<file path="src/rtl/nn_pkg.sv">
// nn_pkg: shared fixed-point helpers for the neuron layer stages.
// Optional macro NEURON_OUT_ROUND_EN: when defined, requant rounds half up
// (toward +inf) before the shift; otherwise it truncates (floor).
package nn_pkg;

  function automatic int res_w(input int qm, input int qn);
    return qm + qn;
  endfunction

  function automatic int out_w(input int om, input int on);
    return om + on;
  endfunction

  // Q(qm.qn) -> Q(om.on) on a 64-bit sign-extended value. The caller keeps the
  // low om+on bits; clamping to the output range is the saturation step.
  function automatic logic signed [63:0] requant(input logic signed [63:0] x,
                                                 input int qn,
                                                 input int om,
                                                 input int on);
    logic signed [63:0] acc;
    logic signed [63:0] hi;
    logic signed [63:0] lo;
    int sh;
    int ob;
    sh  = qn - on;
    ob  = om + on;
    acc = x;
`ifdef NEURON_OUT_ROUND_EN
    if (sh > 0) acc = acc + (64'sd1 <<< (sh - 1));
`endif
    acc = acc >>> sh;
    hi  = (64'sd1 <<< (ob - 1)) - 64'sd1;
    lo  = -(64'sd1 <<< (ob - 1));
    if (acc > hi)      acc = hi;
    else if (acc < lo) acc = lo;
    return acc;
  endfunction

endpackage

</file>
<file path="src/rtl/sync_fifo.sv">
// sync_fifo: single-clock FIFO with occupancy count, async active-low reset
// and synchronous clear. The head word reads as zero while empty.
module sync_fifo #(
  parameter int DEPTH = 8,
  parameter int WIDTH = 8
) (
  input  logic                       clk,
  input  logic                       rst_n,
  input  logic                       clear,
  input  logic                       push,
  input  logic                       pop,
  input  logic [WIDTH-1:0]           din,
  output logic [WIDTH-1:0]           dout,
  output logic [$clog2(DEPTH):0]     level,
  output logic                       full,
  output logic                       empty
);

  localparam int AW = $clog2(DEPTH);
  localparam int LW = AW + 1;

  logic [WIDTH-1:0] mem [DEPTH];
  logic [AW-1:0]    wr_ptr;
  logic [AW-1:0]    rd_ptr;
  logic [LW-1:0]    level_q;
  logic             do_push;
  logic             do_pop;

  assign empty   = (level_q == '0);
  assign full    = (level_q == LW'(DEPTH));
  assign do_pop  = pop && !empty;
  assign do_push = push && (!full || do_pop);
  assign level   = level_q;
  assign dout    = empty ? '0 : mem[rd_ptr];

  // Pointer and occupancy bookkeeping; pointers wrap naturally at DEPTH.
  always_ff @(posedge clk or negedge rst_n) begin
    if (!rst_n) begin
      wr_ptr  <= '0;
      rd_ptr  <= '0;
      level_q <= '0;
    end else if (clear) begin
      wr_ptr  <= '0;
      rd_ptr  <= '0;
      level_q <= '0;
    end else begin
      if (do_push) wr_ptr <= wr_ptr + 1'b1;
      if (do_pop)  rd_ptr <= rd_ptr + 1'b1;
      if (do_push && !do_pop)      level_q <= level_q + 1'b1;
      else if (do_pop && !do_push) level_q <= level_q - 1'b1;
    end
  end

  // Storage array; contents are only meaningful below the occupancy count.
  always_ff @(posedge clk) begin
    if (do_push && !clear) mem[wr_ptr] <= din;
  end

endmodule

</file>
<file path="src/rtl/neuron_out_collector.sv">
// neuron_out_collector: captures neuron results on their done pulse,
// requantises Q(QM.QN) -> Q(OM.ON) with saturation, buffers them in a FIFO
// and streams them out with a frame-end marker every M results.
// Optional macro NEURON_OUT_ROUND_EN selects round-half-up requantisation.
module neuron_out_collector
  import nn_pkg::*;
#(
  parameter int QM    = 12,
  parameter int QN    = 20,
  parameter int OM    = 4,
  parameter int ON    = 4,
  parameter int DEPTH = 8,
  parameter int M     = 4
) (
  input  logic                        clk,
  input  logic                        rst_n,
  input  logic signed [QM+QN-1:0]     in_data,
  input  logic                        in_done,
  input  logic                        clear,
  output logic signed [OM+ON-1:0]     out_data,
  output logic                        out_valid,
  input  logic                        out_ready,
  output logic                        out_last,
  output logic [$clog2(DEPTH):0]      level,
  output logic                        overflow
);

  localparam int RW = res_w(QM, QN);
  localparam int OB = out_w(OM, ON);
  localparam int CW = (M > 1) ? $clog2(M) : 1;

  logic signed [63:0]   ext_p0;
  logic signed [OB-1:0] rq_p0;
  logic signed [OB-1:0] data_p1;
  logic                 vld_p1;
  logic                 push;
  logic                 pop;
  logic                 full;
  logic                 empty;
  logic [OB-1:0]        fifo_dout;
  logic [CW-1:0]        frame_cnt;
  logic                 ovf_q;

  assign ext_p0 = {{(64-RW){in_data[RW-1]}}, in_data};
  assign rq_p0  = OB'(requant(ext_p0, QN, OM, ON));

  // Stage p0 -> p1: capture the requantised result on the done pulse.
  always_ff @(posedge clk or negedge rst_n) begin
    if (!rst_n) vld_p1 <= 1'b0;
    else        vld_p1 <= in_done && !clear;
  end

  // Stage p1 data register; qualified by vld_p1, so left unreset.
  always_ff @(posedge clk) begin
    if (in_done) data_p1 <= rq_p0;
  end

  // Stage p1 -> FIFO: push unless full without a pop freeing a slot.
  assign pop  = out_valid && out_ready;
  assign push = vld_p1 && (!full || pop);

  sync_fifo #(
    .DEPTH (DEPTH),
    .WIDTH (OB)
  ) u_fifo (
    .clk   (clk),
    .rst_n (rst_n),
    .clear (clear),
    .push  (push),
    .pop   (pop),
    .din   (data_p1),
    .dout  (fifo_dout),
    .level (level),
    .full  (full),
    .empty (empty)
  );

  assign out_valid = !empty;
  assign out_data  = fifo_dout;

  // Sticky overflow: a captured result found the FIFO full with no pop.
  always_ff @(posedge clk or negedge rst_n) begin
    if (!rst_n)                      ovf_q <= 1'b0;
    else if (clear)                  ovf_q <= 1'b0;
    else if (vld_p1 && full && !pop) ovf_q <= 1'b1;
  end

  assign overflow = ovf_q;

  // Frame position of the head entry; advances on every pop, wraps at M.
  always_ff @(posedge clk or negedge rst_n) begin
    if (!rst_n)     frame_cnt <= '0;
    else if (clear) frame_cnt <= '0;
    else if (pop) begin
      if (frame_cnt == CW'(M - 1)) frame_cnt <= '0;
      else                         frame_cnt <= frame_cnt + 1'b1;
    end
  end

  assign out_last = out_valid && (frame_cnt == CW'(M - 1));

endmodule

</file>
<file path="config.mk">
export PLATFORM = ihp-sg13g2
export DESIGN_NAME = neuron_out_collector
export DESIGN_NICKNAME = d
export VERILOG_FILES = /design/src/rtl/nn_pkg.sv /design/src/rtl/sync_fifo.sv /design/src/rtl/neuron_out_collector.sv
export SDC_FILE = /design/constraint.sdc
export NUM_CORES = 1
export LEC_CHECK = 0
export BUFFER_PORTS_ARGS = -buffer_cell sg13g2_buf_2
export CORE_UTILIZATION = 35
export CTS_BUF_LIST = sg13g2_buf_8 sg13g2_buf_16
export CTS_CLUSTER_DIAMETER = 30
export CTS_CLUSTER_SIZE = 6
export DETAILED_ROUTE_END_ITERATION = 6
export GPL_TIMING_DRIVEN = 0
export MAX_ROUTING_LAYER = Metal4
export PLACE_DENSITY = 0.57
export SKIP_CTS_REPAIR_TIMING = 1
export SLEW_MARGIN = 20
export SYNTH_ARGS = -nofsm -noshare
export SYNTH_HDL_FRONTEND = slang
export SYNTH_SLANG_ARGS = --single-unit
</file>
<file path="constraint.sdc">
create_clock -name clk -period 1.6 [get_ports clk]
set_input_delay 0.32 -clock clk [delete_from_list [all_inputs] [get_ports clk]]
set_output_delay 0.32 -clock clk [all_outputs]
set_load 0.02 [all_outputs]
</file>
==> metrics.txt, run 1 <==
# TYPE chip_impl_metric gauge
chip_impl_metric{name="worst-endpoint-arrival",unit="ns"} 1.29
chip_impl_metric{name="placement.io_buffers",unit=""} 34
chip_impl_metric{name="setup_viol",unit=""} 1
chip_impl_metric{name="power",unit="mW"} 7.173
chip_impl_info{name="violations",value="fanout limit, setup timing"} 1
chip_impl_metric{name="timing.critical_path.fanout_max",unit=""} 8
chip_impl_metric{name="multi_input_logic_area",unit="um^2"} 3068
chip_impl_metric{name="drv_fanout",unit=""} 1
chip_impl_info{name="cpMaxStageDelayCell",value="sg13g2_dfrbpq_2"} 1
chip_impl_metric{name="initialDrtViolationCount",unit=""} 171
chip_impl_metric{name="placed_cells_incl_taps",unit=""} 447
chip_impl_info{name="grt_setup_unrepaired",value="true"} 1
chip_impl_metric{name="p_leak",unit="nW"} 765.7
chip_impl_metric{name="place.detailed.hpwl",unit="um"} 9827
chip_impl_info{name="startpoint_type",value="flop"} 1
chip_impl_metric{name="synthesis.yosys.warnings",unit=""} 1
chip_impl_metric{name="cts-root-to-sink-buffers",unit=""} 2
chip_impl_metric{name="avgViaCountPerCell",unit=""} 5.724
chip_impl_metric{name="antenna_violations_before_repair",unit=""} 0
chip_impl_info{name="synthTopCellsByArea",value="sg13g2_dfrbpq_1 56%, sg13g2_mux2_1 16%, sg13g2_mux4_1 8.2%"} 1
chip_impl_metric{name="min_period",unit="ns"} 1.612
chip_impl_metric{name="antennaDiodeCount",unit=""} 0
chip_impl_metric{name="hold_viol",unit=""} 0
chip_impl_metric{name="vias",unit=""} 2816
chip_impl_metric{name="detail_route.wl_per_cell",unit="um"} 28.63
chip_impl_metric{name="yosys.area.top_type_share",unit=""} 0.5633
chip_impl_metric{name="floorplan.initialDensity",unit=""} 0.3568
chip_impl_info{name="status",value="complete, but fails checks"} 1
chip_impl_metric{name="antenna_violating_nets_post_route",unit=""} 0
chip_impl_metric{name="cts_inserted_buffers",unit=""} 17
chip_impl_info{name="cp_cell_sequence",value="buf_8, nor3_2, buf_2, nor2b_2, buf_8, inv_8, and3_1, buf_8"} 1
chip_impl_metric{name="clock_network_latency_to_the_later_pin_of_the_worst_skew_pair",unit="ns"} 0.29
chip_impl_metric{name="yosys_register_bits",unit=""} 86
chip_impl_info{name="cell_type_with_the_highest_aggregate_area_in_the_netlist",value="sg13g2_dfrbpq_1"} 1
chip_impl_metric{name="power.density",unit="nW/um^2"} 723.7
chip_impl_metric{name="vdd_drop_max",unit="V"} 0.01103
chip_impl_metric{name="post_route_cells_drive_above_1_share",unit=""} 0.2175
chip_impl_metric{name="maxClockFrequency",unit="MHz"} 620.2
chip_impl_metric{name="design.die.area",unit="um^2"} 32830
chip_impl_metric{name="layout.filler_cells",unit=""} 1179
chip_impl_metric{name="drcViolationCount",unit=""} 0
chip_impl_metric{name="final.setup_skew",unit="ns"} 0.003583
chip_impl_metric{name="globalplace.congestion",unit=""} 0.6561
chip_impl_metric{name="drt-total-wl",unit="um"} 14090
chip_impl_metric{name="finalCritPeriodShare",unit=""} 1.008
chip_impl_metric{name="setup_tns",unit="ns"} -0.01238
chip_impl_metric{name="synth_xor_xnor_area_share",unit=""} 0.01747
chip_impl_metric{name="gate_count_of_the_mapped_netlist",unit=""} 320
chip_impl_metric{name="required",unit="ns"} 1.28
chip_impl_metric{name="ys_seq_area_frac",unit=""} 0.5633
chip_impl_metric{name="n_tap_cell",unit=""} 0
chip_impl_metric{name="synth.avg_cell_area",unit="um^2"} 23.37
chip_impl_metric{name="synth.lib_cells_used.distinct",unit=""} 35
chip_impl_metric{name="drt_first_pass_iters",unit=""} 4
chip_impl_metric{name="layout.nets",unit=""} 521
chip_impl_info{name="dominant_combinational_cell_family_by_area_after_synthesis",value="multiplexers"} 1
chip_impl_metric{name="grt_pass1_vias",unit=""} 3017
chip_impl_metric{name="synth_compound_area_frac",unit=""} 0.03785
chip_impl_metric{name="synthMuxAreaShare",unit=""} 0.2419
chip_impl_metric{name="clkSinkCount",unit=""} 86
chip_impl_metric{name="setup_slack",unit="ns"} -0.01238
chip_impl_metric{name="max-cap-violations",unit=""} 0
chip_impl_metric{name="grt_overflow_total",unit=""} 0
chip_impl_info{name="cts_tree",value="done"} 1
chip_impl_metric{name="boundaryPins",unit=""} 52
chip_impl_info{name="holdCritPathClass",value="in2reg"} 1
chip_impl_metric{name="critical_path.max_stage_delay",unit="ns"} 0.19
chip_impl_info{name="crit_type",value="reg2out"} 1
chip_impl_metric{name="placeableCoreArea",unit="um^2"} 20960
chip_impl_metric{name="tightestPinTransition",unit="ns"} 0.2501
chip_impl_metric{name="area_of_the_mapped_netlist",unit="um^2"} 7479
chip_impl_metric{name="slew_headroom",unit=""} 0.9003
chip_impl_metric{name="grt_max_degree",unit=""} 17
chip_impl_metric{name="global_route.usage.total",unit=""} 0.08066
chip_impl_metric{name="dieHeight",unit="um"} 181.2
chip_impl_metric{name="yosys.area_share.simple",unit=""} 0.1055
chip_impl_metric{name="seqCellArea",unit="um^2"} 4220
chip_impl_metric{name="cts.htree.levels",unit=""} 4
chip_impl_info{name="cts.root.buffer_cell",value="sg13g2_buf_8"} 1
chip_impl_metric{name="cts.clk_slew.worst_paths",unit="ns"} 0.03
chip_impl_metric{name="die_w",unit="um"} 181.2
chip_impl_info{name="crit_path_end_kind",value="output port"} 1
chip_impl_info{name="critical_path.most_common_cell",value="sg13g2_buf_8"} 1
chip_impl_metric{name="wire_length_of_the_first_global_routing_pass",unit="um"} 21090
chip_impl_metric{name="final_cells",unit=""} 492
chip_impl_metric{name="slew_violations",unit=""} 0
chip_impl_metric{name="placementRows",unit=""} 38
chip_impl_metric{name="area_delta_synth_final",unit="%"} 32.53
==> stage by stage <==
stage / hold WS, ns / util / cell area [um^2] / worst slack (ns)
floorplan: 0.2986 / - / 7994 / 0.2586
global placement: 0.2799 / 0.3961 / 8303 / -0.1707
detailed placement: 0.2871 / 0.4037 / 8462 / -0.5473
CTS: 0.2125 / 0.4421 / 9266 / -0.8669
global route: 0.2212 / 0.4729 / 9912 / -0.09049
finish: 0.2365 / 0.4729 / 9912 / -0.01238
==> Yosys cell counts <==
cell	number
sg13g2_dfrbpq_1	86
sg13g2_mux2_1	65
sg13g2_nor2_1	20
sg13g2_buf_1	17
sg13g2_mux4_1	16
sg13g2_nand2b_1	16
sg13g2_nand2_1	14
sg13g2_o21ai_1	13
sg13g2_a21oi_1	12
sg13g2_nand3_1	7
sg13g2_inv_1	5
sg13g2_xnor2_1	5
sg13g2_and2_1	4
sg13g2_nor2b_1	4
sg13g2_nor4_2	4
sg13g2_xor2_1	4
sg13g2_buf_4	3
sg13g2_nand4_1	3
sg13g2_a221oi_1	2
sg13g2_and3_1	2
sg13g2_buf_2	2
sg13g2_nor4_1	2
sg13g2_or2_1	2
sg13g2_a21o_1	1
sg13g2_a21oi_2	1
sg13g2_buf_8	1
sg13g2_inv_4	1
sg13g2_mux2_2	1
sg13g2_nand2b_2	1
sg13g2_nand3b_1	1
sg13g2_nor2b_2	1
sg13g2_nor3_1	1
sg13g2_nor3_2	1
sg13g2_or2_2	1
sg13g2_tiehi	1
==> area by class of cell <==
type / count / share of cell area
multi-input combinational: 204 / 0.3095
clock buffer: 17 / 0.07560
timing repair buffer: 78 / 0.1029
inverter: 6 / 0.004576
buffer: 19 / 0.02343
clock inverter: 10 / 0.005491
tie: 72 / 0.05272
sequential: 86 / 0.4258
==> kinds of logic (layout without fill, tap and decap cells) <==
family | count (synthesis) | after routing
compound gates | 29 | 29
other cells | 1 | 72
xor+xnor | 9 | 9
buf+inv | 29 | 130
flops | 86 | 86
simple gates | 84 | 84
mux | 82 | 82
==> path summary, 6_finish.rpt <==
check,depth (start not counted),slack (ns),startpoint,endpoint
setup reg to reg,9,0.14,u_fifo.level[3],u_fifo.mem[3][2]
hold reg to reg,2,0.29,overflow,overflow
max in group asynchronous,2,1.09,rst_n,frame_cnt[0]
setup / recovery,8,-0.01,u_fifo.level[0],out_last
min in group asynchronous,2,0.42,rst_n,u_fifo.level[2]
hold / removal,3,0.24,in_data[17],data_p1[1]
==> metal layers <==
layer   routed length [um]  GRT usage  part of all wire  up-vias
Metal1                   -          -                 -     1490
Metal2                7231     0.1352              0.51     1301
Metal5                   0          -                 0        -
Metal4                  78          0            0.0055        0
Metal3                6777     0.1006              0.48       25
==> critical path: cells and delay by family, from the launching register on <==
kind	cells	cell delay, ns
AND/OR/NAND/NOR	3	0.37
flip-flops	1	0.19
buffers and inverters	5	0.44
==> report_power, final <==
| part | internal (mW) | total [mW] | switching (mW) |
|---|---|---|---|
| combinational | 0.940 | 1.62 | 0.675 |
| clock | 1.51 | 2.20 | 0.684 |
| sequential | 3.26 | 3.36 | 0.0995 |
==> sequential cells by signal, summed over array words and instances (netlist names) <==
register and cells:
u_fifo.wr_ptr 3, data_p1 8, u_fifo.rd_ptr 3, u_fifo.mem 64, overflow 1, u_fifo.level 4
frame_cnt 2, vld_p1 1
==> placed cells by master, fill, tap and decap left out, types with 9 or more instances in the layout <==
cell type / n
sg13g2_tiehi: 72
sg13g2_mux4_1: 16
sg13g2_nand2b_1: 16
sg13g2_nand2_1: 9
sg13g2_buf_8: 20
sg13g2_buf_2: 32
sg13g2_buf_16: 19
sg13g2_o21ai_1: 13
sg13g2_dfrbpq_1: 82
sg13g2_inv_1: 15
sg13g2_buf_1: 34
sg13g2_buf_4: 9
sg13g2_nor2_1: 20
sg13g2_mux2_1: 65
Note: power is estimated with default switching activity, not from simulation.
==> inputs of run 2 (changes only) <==
--- a/config.mk
+++ b/config.mk
@@ -5,6 +5,7 @@
 export SDC_FILE = /design/constraint.sdc
 export NUM_CORES = 1
 export LEC_CHECK = 0
+export ABC_AREA = 1
 export BUFFER_PORTS_ARGS = -buffer_cell sg13g2_buf_2
 export CORE_UTILIZATION = 35
 export CTS_BUF_LIST = sg13g2_buf_8 sg13g2_buf_16
==> run 2 against run 1 <==
Largest cell class unchanged. Non-clock buffer count shrank 6. Worst hold slack worse by 0.038 ns. Global-route usage rose by 1.5 points. Register-to-register slack better by 0.04 ns. The run still ends with fanout limit, setup timing unresolved.
==> metrics.txt, run 2 <==
# TYPE chip_impl_metric gauge
chip_impl_metric{name="cts_inserted_buffers",unit=""} 17
chip_impl_info{name="yosysMostFrequentCell",value="sg13g2_o21ai_1"} 1
chip_impl_info{name="startpoint_type",value="flop"} 1
chip_impl_info{name="crit_path_end_kind",value="output port"} 1
chip_impl_metric{name="grt_max_degree",unit=""} 17
chip_impl_metric{name="power.density",unit="nW/um^2"} 711.9
chip_impl_metric{name="power",unit="mW"} 6.946
chip_impl_metric{name="placed_cells_incl_taps",unit=""} 595
chip_impl_metric{name="global_route.usage.total",unit=""} 0.09579
chip_impl_metric{name="drcViolationCount",unit=""} 0
chip_impl_metric{name="n_tap_cell",unit=""} 0
chip_impl_metric{name="clock_network_latency_to_the_later_pin_of_the_worst_skew_pair",unit="ns"} 0.29
chip_impl_metric{name="place.detailed.hpwl",unit="um"} 12440
chip_impl_metric{name="cts.htree.levels",unit=""} 4
chip_impl_metric{name="synth.avg_cell_area",unit="um^2"} 16.31
chip_impl_metric{name="grt_pass1_vias",unit=""} 3703
chip_impl_metric{name="hold_viol",unit=""} 0
chip_impl_metric{name="clkSinkCount",unit=""} 86
chip_impl_metric{name="globalplace.congestion",unit=""} 0.6202
chip_impl_info{name="ys.flop_type",value="sg13g2_dfrbpq_1"} 1
chip_impl_metric{name="layout.nets",unit=""} 658
chip_impl_info{name="final_cell_mix",value="87 x sg13g2_o21ai_1, 84 x sg13g2_dfrbpq_1, 80 x sg13g2_nand2_1"} 1
chip_impl_metric{name="die_w",unit="um"} 181.7
chip_impl_metric{name="ff2ff_path_depth",unit=""} 10
chip_impl_metric{name="drv_fanout",unit=""} 1
chip_impl_metric{name="vias",unit=""} 3573
chip_impl_metric{name="drt_first_pass_iters",unit=""} 4
chip_impl_metric{name="placeableCoreArea",unit="um^2"} 21030
chip_impl_metric{name="boundaryPins",unit=""} 52
chip_impl_metric{name="finalCritPeriodShare",unit=""} 1.032
chip_impl_metric{name="grt_overflow_total",unit=""} 0
chip_impl_metric{name="tightestPinTransition",unit="ns"} 0.3260
chip_impl_metric{name="antenna_violating_nets_post_route",unit=""} 0
chip_impl_metric{name="dieHeight",unit="um"} 181.7
chip_impl_metric{name="maxClockFrequency",unit="MHz"} 605.6
chip_impl_metric{name="min_period",unit="ns"} 1.651
chip_impl_info{name="synthTopCellsByArea",value="sg13g2_dfrbpq_1 56%, sg13g2_o21ai_1 10%, sg13g2_nand2_1 7.8%"} 1
chip_impl_info{name="holdCritPathClass",value="in2reg"} 1
chip_impl_metric{name="synth.lib_cells_used.distinct",unit=""} 28
chip_impl_metric{name="final_cells",unit=""} 629
chip_impl_metric{name="area_delta_synth_final",unit="%"} 29.47
chip_impl_metric{name="setup_viol",unit=""} 8
chip_impl_metric{name="gate_count_of_the_mapped_netlist",unit=""} 462
chip_impl_metric{name="avgViaCountPerCell",unit=""} 5.680
chip_impl_metric{name="worst-endpoint-arrival",unit="ns"} 1.33
chip_impl_metric{name="floorplan.initialDensity",unit=""} 0.3584
chip_impl_metric{name="holdPathStages",unit=""} 2
chip_impl_metric{name="ys_seq_area_frac",unit=""} 0.5590
chip_impl_info{name="violations",value="fanout limit, setup timing"} 1
chip_impl_metric{name="drt-total-wl",unit="um"} 16550
chip_impl_metric{name="post_route_cells_drive_above_1_share",unit=""} 0.1685
chip_impl_metric{name="setup_slack",unit="ns"} -0.05136
chip_impl_metric{name="p_leak",unit="nW"} 763.1
chip_impl_info{name="netlist_top_cells_count",value="87 x sg13g2_o21ai_1, 86 x sg13g2_dfrbpq_1, 81 x sg13g2_nand2_1"} 1
chip_impl_metric{name="final.setup_skew",unit="ns"} 0.007214
chip_impl_info{name="crit_type",value="reg2out"} 1
chip_impl_info{name="grt_setup_unrepaired",value="true"} 1
chip_impl_metric{name="final_core_util",unit=""} 0.4640
chip_impl_metric{name="detailedPlace.worstSlack",unit="ns"} -0.1941
chip_impl_metric{name="max_reg_flops",unit=""} 64
chip_impl_metric{name="antennaDiodeCount",unit=""} 0
chip_impl_metric{name="detailed_place.area",unit="um^2"} 8562
chip_impl_metric{name="cts.clk_slew.worst_paths",unit="ns"} 0.03
chip_impl_metric{name="detail_route.wl_per_cell",unit="um"} 26.32
chip_impl_metric{name="timing.hold.ws",unit="ns"} 0.1983
chip_impl_metric{name="initialDrtViolationCount",unit=""} 208
chip_impl_info{name="registers.top_by_ff_count",value="u_fifo.mem"} 1
chip_impl_metric{name="finish.instance_area",unit="um^2"} 9758
chip_impl_info{name="status",value="complete, but fails checks"} 1
chip_impl_metric{name="slew_headroom",unit=""} 0.8700
chip_impl_metric{name="wire_length_of_the_first_global_routing_pass",unit="um"} 25390
chip_impl_metric{name="synthesis.yosys.warnings",unit=""} 1
chip_impl_metric{name="setup_tns",unit="ns"} -0.2780
chip_impl_metric{name="cts-root-to-sink-buffers",unit=""} 2
chip_impl_metric{name="placement.io_buffers",unit=""} 33
chip_impl_metric{name="yosys.area.top_type_share",unit=""} 0.5590
chip_impl_metric{name="required",unit="ns"} 1.28
chip_impl_metric{name="slew_violations",unit=""} 0
chip_impl_metric{name="antenna_violations_before_repair",unit=""} 0
chip_impl_metric{name="area_of_the_mapped_netlist",unit="um^2"} 7537
chip_impl_metric{name="design.die.area",unit="um^2"} 33030
chip_impl_info{name="layout.cells.most_common",value="sg13g2_o21ai_1"} 1
chip_impl_info{name="cts_tree",value="done"} 1
chip_impl_info{name="cell_type_with_the_highest_aggregate_area_in_the_netlist",value="sg13g2_dfrbpq_1"} 1
chip_impl_info{name="cts.root.buffer_cell",value="sg13g2_buf_8"} 1
chip_impl_metric{name="yosys_register_bits",unit=""} 86
chip_impl_metric{name="timing.critical_path.fanout_max",unit=""} 8
chip_impl_metric{name="max-cap-violations",unit=""} 0
chip_impl_metric{name="placementRows",unit=""} 38
chip_impl_metric{name="vdd_drop_max",unit="V"} 0.02129
[run 2: changes by cell type after synthesis, moves of 9 or more]
cell             change
sg13g2_nand3_1      +37
sg13g2_buf_1        -10
sg13g2_o21ai_1      +74
sg13g2_mux2_1       -65
sg13g2_nand2_1      +67
sg13g2_inv_1        +17
sg13g2_nand2b_1     +19
sg13g2_mux4_1       -16
sg13g2_a22oi_1      +10
sg13g2_nand2_2       +9
[run 2: worst max-delay path: stages (launching register included)]
cell	delay, ns
sg13g2_dfrbpq_2	0.20
sg13g2_buf_8	0.08
sg13g2_buf_16	0.07
sg13g2_inv_4	0.03
sg13g2_buf_16	0.07
sg13g2_buf_16	0.07
sg13g2_buf_16	0.07
sg13g2_nand2b_1	0.04
sg13g2_nand3_1	0.08
sg13g2_nand3_1	0.06
sg13g2_and3_1	0.17
sg13g2_buf_8	0.09
[run 2: cells by family (layout without fill, tap and decap cells)]
group,count (synthesis),count (layout),synth area share
AO/OA/AOI/OAI,114,114,0.1408
XOR/XNOR,1,1,0.001926
buffers and inverters,50,146,0.05682
flip-flops,86,86,0.5590
other,1,72,0.0009630
AND/OR/NAND/NOR,210,210,0.2405
[run 2: power breakdown]
part           total [mW]  internal, mW  switching [mW]
registers            3.34          3.23           0.109
clock network        2.20          1.51           0.688
logic                1.41         0.678           0.730
[run 2: path summary, 6_finish.rpt]
kind	startpoint	to	slack, ns
setup / recovery	u_fifo.rd_ptr[0]	out_data[5]	-0.05
hold / removal	clear	u_fifo.rd_ptr[1]	0.20
setup reg to reg	u_fifo.level[0]	u_fifo.mem[6][3]	0.18
hold reg to reg	overflow	overflow	0.28
max in group asynchronous	rst_n	frame_cnt[0]	1.10
min in group asynchronous	rst_n	u_fifo.rd_ptr[1]	0.41
[run 2: layout make-up]
class                   count  area (um^2)
clock inverters            10        54.43
fillers                  1261        11270
multi-input cells         325         2892
flip-flops and latches     86         4217
repair buffers             69        825.6
clock buffers              17        749.3
plain buffers              22        310.3
inverters                  28        186.9
tie cells                  72        522.5
[run 2: layer usage]
layer   GRT usage  vias up  wire length [um]
Metal1          -     1881                 -
Metal2     0.1770     1615              8858
Metal3     0.1069       77              7165
Metal4          0        0               530
Metal5          -        -                 0
==> inputs of run 3 (changes only) <==
--- a/config.mk
+++ b/config.mk
@@ -6,7 +6,7 @@
 export NUM_CORES = 1
 export LEC_CHECK = 0
 export ABC_AREA = 1
-export BUFFER_PORTS_ARGS = -buffer_cell sg13g2_buf_2
+export BUFFER_PORTS_ARGS = -buffer_cell sg13g2_buf_1
 export CORE_UTILIZATION = 35
 export CTS_BUF_LIST = sg13g2_buf_8 sg13g2_buf_16
 export CTS_CLUSTER_DIAMETER = 30
==> run 3 against run 2 <==
Fmax decreased by 2.5%. Die area unchanged. Worst setup slack got worse by 0.043 ns. The run still ends with fanout limit, setup timing unresolved. Via count decreased by 0.28%. Largest cell class unchanged. Total power decreased by 0.33%.
==> metrics.txt, run 3 (synthesized netlist as in run 2, its figures left out) <==
# TYPE chip_impl_metric gauge
chip_impl_info{name="cpMaxStageDelayCell",value="sg13g2_dfrbpq_2"} 1
chip_impl_metric{name="drt-total-wl",unit="um"} 16420
chip_impl_metric{name="tightestPinTransition",unit="ns"} 0.3097
chip_impl_info{name="startpoint_type",value="flop"} 1
chip_impl_metric{name="slew_violations",unit=""} 0
chip_impl_metric{name="placementRows",unit=""} 38
chip_impl_metric{name="setup_viol",unit=""} 8
chip_impl_metric{name="max_reg_flops",unit=""} 64
chip_impl_metric{name="antenna_violating_nets_post_route",unit=""} 0
chip_impl_info{name="crit_type",value="reg2out"} 1
chip_impl_metric{name="avgViaCountPerCell",unit=""} 5.611
chip_impl_info{name="critical_path.reg2reg.startpoint",value="u_fifo.level[0]"} 1
chip_impl_metric{name="design.die.area",unit="um^2"} 33030
chip_impl_info{name="cts.root.buffer_cell",value="sg13g2_buf_8"} 1
chip_impl_info{name="status",value="complete, but fails checks"} 1
chip_impl_metric{name="swShare",unit=""} 0.2201
chip_impl_info{name="holdCritPathClass",value="in2reg"} 1
chip_impl_metric{name="internal",unit="mW"} 5.399
chip_impl_metric{name="die_w",unit="um"} 181.7
chip_impl_metric{name="layout.filler_cells",unit=""} 1293
chip_impl_metric{name="clock_network_latency_to_the_later_pin_of_the_worst_skew_pair",unit="ns"} 0.30
chip_impl_metric{name="grt_max_degree",unit=""} 17
chip_impl_metric{name="power_switching",unit="mW"} 1.524
chip_impl_metric{name="drcViolationCount",unit=""} 0
chip_impl_metric{name="hold_viol",unit=""} 0
chip_impl_metric{name="boundaryPins",unit=""} 52
chip_impl_metric{name="timing.critical_path.fanout_max",unit=""} 8
chip_impl_metric{name="vdd_drop_max",unit="V"} 0.005565
chip_impl_metric{name="power.density",unit="nW/um^2"} 712.1
chip_impl_info{name="critical_path.most_common_cell",value="sg13g2_buf_8"} 1
chip_impl_metric{name="n_tap_cell",unit=""} 0
chip_impl_metric{name="route.metal3.wl",unit="um"} 7047
chip_impl_metric{name="min_period",unit="ns"} 1.694
chip_impl_metric{name="cts_inserted_buffers",unit=""} 17
chip_impl_metric{name="drt_first_pass_iters",unit=""} 4
chip_impl_metric{name="critical_path.max_stage_delay",unit="ns"} 0.20
chip_impl_info{name="crit_path_end_kind",value="output port"} 1
chip_impl_metric{name="final.setup_skew",unit="ns"} 0.01535
chip_impl_metric{name="metal2Wirelength",unit="um"} 9048
chip_impl_metric{name="routed-wl-metal4",unit="um"} 326
chip_impl_metric{name="area_delta_synth_final",unit="%"} 29.01
chip_impl_metric{name="power_frac_clock",unit=""} 0.318
chip_impl_metric{name="finalCritPeriodShare",unit=""} 1.059
chip_impl_info{name="worst_setup_path_start",value="u_fifo.rd_ptr[0]"} 1
chip_impl_metric{name="grt_pass1_vias",unit=""} 3666
chip_impl_metric{name="timing.hold.ws",unit="ns"} 0.1901
chip_impl_metric{name="place.detailed.hpwl",unit="um"} 12520
chip_impl_metric{name="vias",unit=""} 3563
chip_impl_metric{name="layout.nets",unit=""} 664
chip_impl_metric{name="drv_fanout",unit=""} 1
chip_impl_metric{name="fraction_of_power_consumed_by_sequential_logic",unit=""} 0.482
chip_impl_metric{name="clkSinkCount",unit=""} 86
chip_impl_metric{name="floorplan.initialDensity",unit=""} 0.3584
chip_impl_metric{name="cts.htree.levels",unit=""} 4
chip_impl_metric{name="antenna_violations_before_repair",unit=""} 0
chip_impl_metric{name="rrSetupSlack",unit="ns"} 0.18
chip_impl_metric{name="placement.io_buffers",unit=""} 33
chip_impl_metric{name="setup_slack",unit="ns"} -0.09405
chip_impl_info{name="violations",value="fanout limit, setup timing"} 1
chip_impl_info{name="registers.top_by_ff_count",value="u_fifo.mem"} 1
chip_impl_metric{name="p_leak",unit="nW"} 755.5
chip_impl_metric{name="placeableCoreArea",unit="um^2"} 21030
chip_impl_metric{name="cts.clk_slew.worst_paths",unit="ns"} 0.03
chip_impl_info{name="grt_setup_unrepaired",value="true"} 1
chip_impl_info{name="rr_endpoint",value="u_fifo.mem[7][3]"} 1
chip_impl_metric{name="comb_power_share",unit=""} 0.200
chip_impl_metric{name="detail_route.wl_per_cell",unit="um"} 25.86
chip_impl_metric{name="grt_overflow_total",unit=""} 0
chip_impl_metric{name="global_route.usage.total",unit=""} 0.09489
chip_impl_metric{name="setup_tns",unit="ns"} -0.3658
chip_impl_info{name="cts_tree",value="done"} 1
chip_impl_info{name="layout.cells.most_common",value="sg13g2_o21ai_1"} 1
chip_impl_metric{name="worst-endpoint-arrival",unit="ns"} 1.37
chip_impl_metric{name="wire_length_of_the_first_global_routing_pass",unit="um"} 24930
chip_impl_metric{name="slew_headroom",unit=""} 0.8765
chip_impl_info{name="worstSetupEndpoint",value="out_data[3]"} 1
chip_impl_metric{name="antennaDiodeCount",unit=""} 0
chip_impl_metric{name="globalplace.congestion",unit=""} 0.6218
chip_impl_metric{name="post_route_cells_drive_above_1_share",unit=""} 0.1276
chip_impl_info{name="cp_cell_sequence",value="buf_8, buf_16, nor2_2, buf_2, buf_8, a22oi_1, nand3_1, and3_1, buf_8"} 1
chip_impl_metric{name="maxClockFrequency",unit="MHz"} 590.3
chip_impl_metric{name="dieHeight",unit="um"} 181.7
chip_impl_metric{name="max-cap-violations",unit=""} 0
chip_impl_metric{name="initialDrtViolationCount",unit=""} 157
chip_impl_info{name="final_cell_mix",value="87 x sg13g2_o21ai_1, 84 x sg13g2_dfrbpq_1, 80 x sg13g2_nand2_1"} 1
chip_impl_metric{name="ff2ff_path_depth",unit=""} 9
chip_impl_metric{name="required",unit="ns"} 1.28
chip_impl_metric{name="cts-root-to-sink-buffers",unit=""} 2
==> run 3: changes by cell type in the layout (fill, tap and decap cells not counted) <==
cell	delta
sg13g2_and3_1	-1
sg13g2_and3_2	+1
sg13g2_buf_1	+32
sg13g2_buf_16	-1
sg13g2_buf_2	-25
sg13g2_buf_4	-1
sg13g2_buf_8	+1
sg13g2_inv_2	+1
sg13g2_inv_4	-1
==> run 3: critical path: cells and delay by family (launching register included) <==
family / cells / cell delay [ns]
buf+inv: 5 / 0.43
compound gates: 1 / 0.12
simple gates: 3 / 0.35
flops: 1 / 0.20
==> run 3: layout make-up <==
class                      instances  area [um^2]  share of cell area
inverter                          28        183.3             0.01885
multi-input combinational        325         2892              0.2974
sequential                        86         4217              0.4337
clock buffer                      17        749.3             0.07707
buffer                            22        308.4             0.03172
clock inverter                    10        54.43            0.005598
tie                               72        522.5             0.05374
timing repair buffer              75        796.5             0.08192
==> run 3: power groups by stage <==
stage / Combinational [mW] / Sequential, mW / Clock (mW)
final: 1.38 / 3.34 / 2.21
after global routing: 1.51 / 3.36 / 2.33
after CTS: 1.09 / 3.33 / 2.23
after detailed placement: 1.08 / 3.35 / 0
after global placement: 1.02 / 3.35 / 0
after floorplan: 0.703 / 3.34 / 0
==> run 3: metrics by stage <==
| stage | worst slack, ns | instances | total power [mW] | util | cell area, um^2 |
|---|---|---|---|---|---|
| 6_report | -0.09405 | 635 | 6.924 | 0.4624 | 9723 |
| 5_1_grt | -0.1641 | 635 | 7.194 | 0.4624 | 9723 |
| 4_1_cts | -0.5361 | 622 | 6.649 | 0.4425 | 9306 |
| 3_5_place_dp | -0.1984 | 595 | 4.435 | 0.4043 | 8502 |
| 3_3_place_gp | 0.07777 | 566 | 4.365 | 0.3943 | 8292 |
| 2_1_floorplan | 0.4370 | 533 | 4.047 | - | 8052 |
==> run 3: metal layers <==
metal	part of all wire	global-route usage
Metal3	0.43	0.1088
Metal2	0.55	0.1707
Metal5	0	-
Metal4	0.020	0.0009511
==> run 3: worst min-delay path by stage <==
stage                 startpoint               end  slack [ns]  cells past startpoint
CTS                        clear  u_fifo.rd_ptr[1]        0.17                      2
finish                     clear  u_fifo.rd_ptr[1]        0.19                      2
detailed placement  frame_cnt[1]      frame_cnt[1]        0.28                      1
global route               clear  u_fifo.rd_ptr[1]        0.14                      2
floorplan           frame_cnt[1]      frame_cnt[1]        0.26                      1
global placement        overflow          overflow        0.27                      2
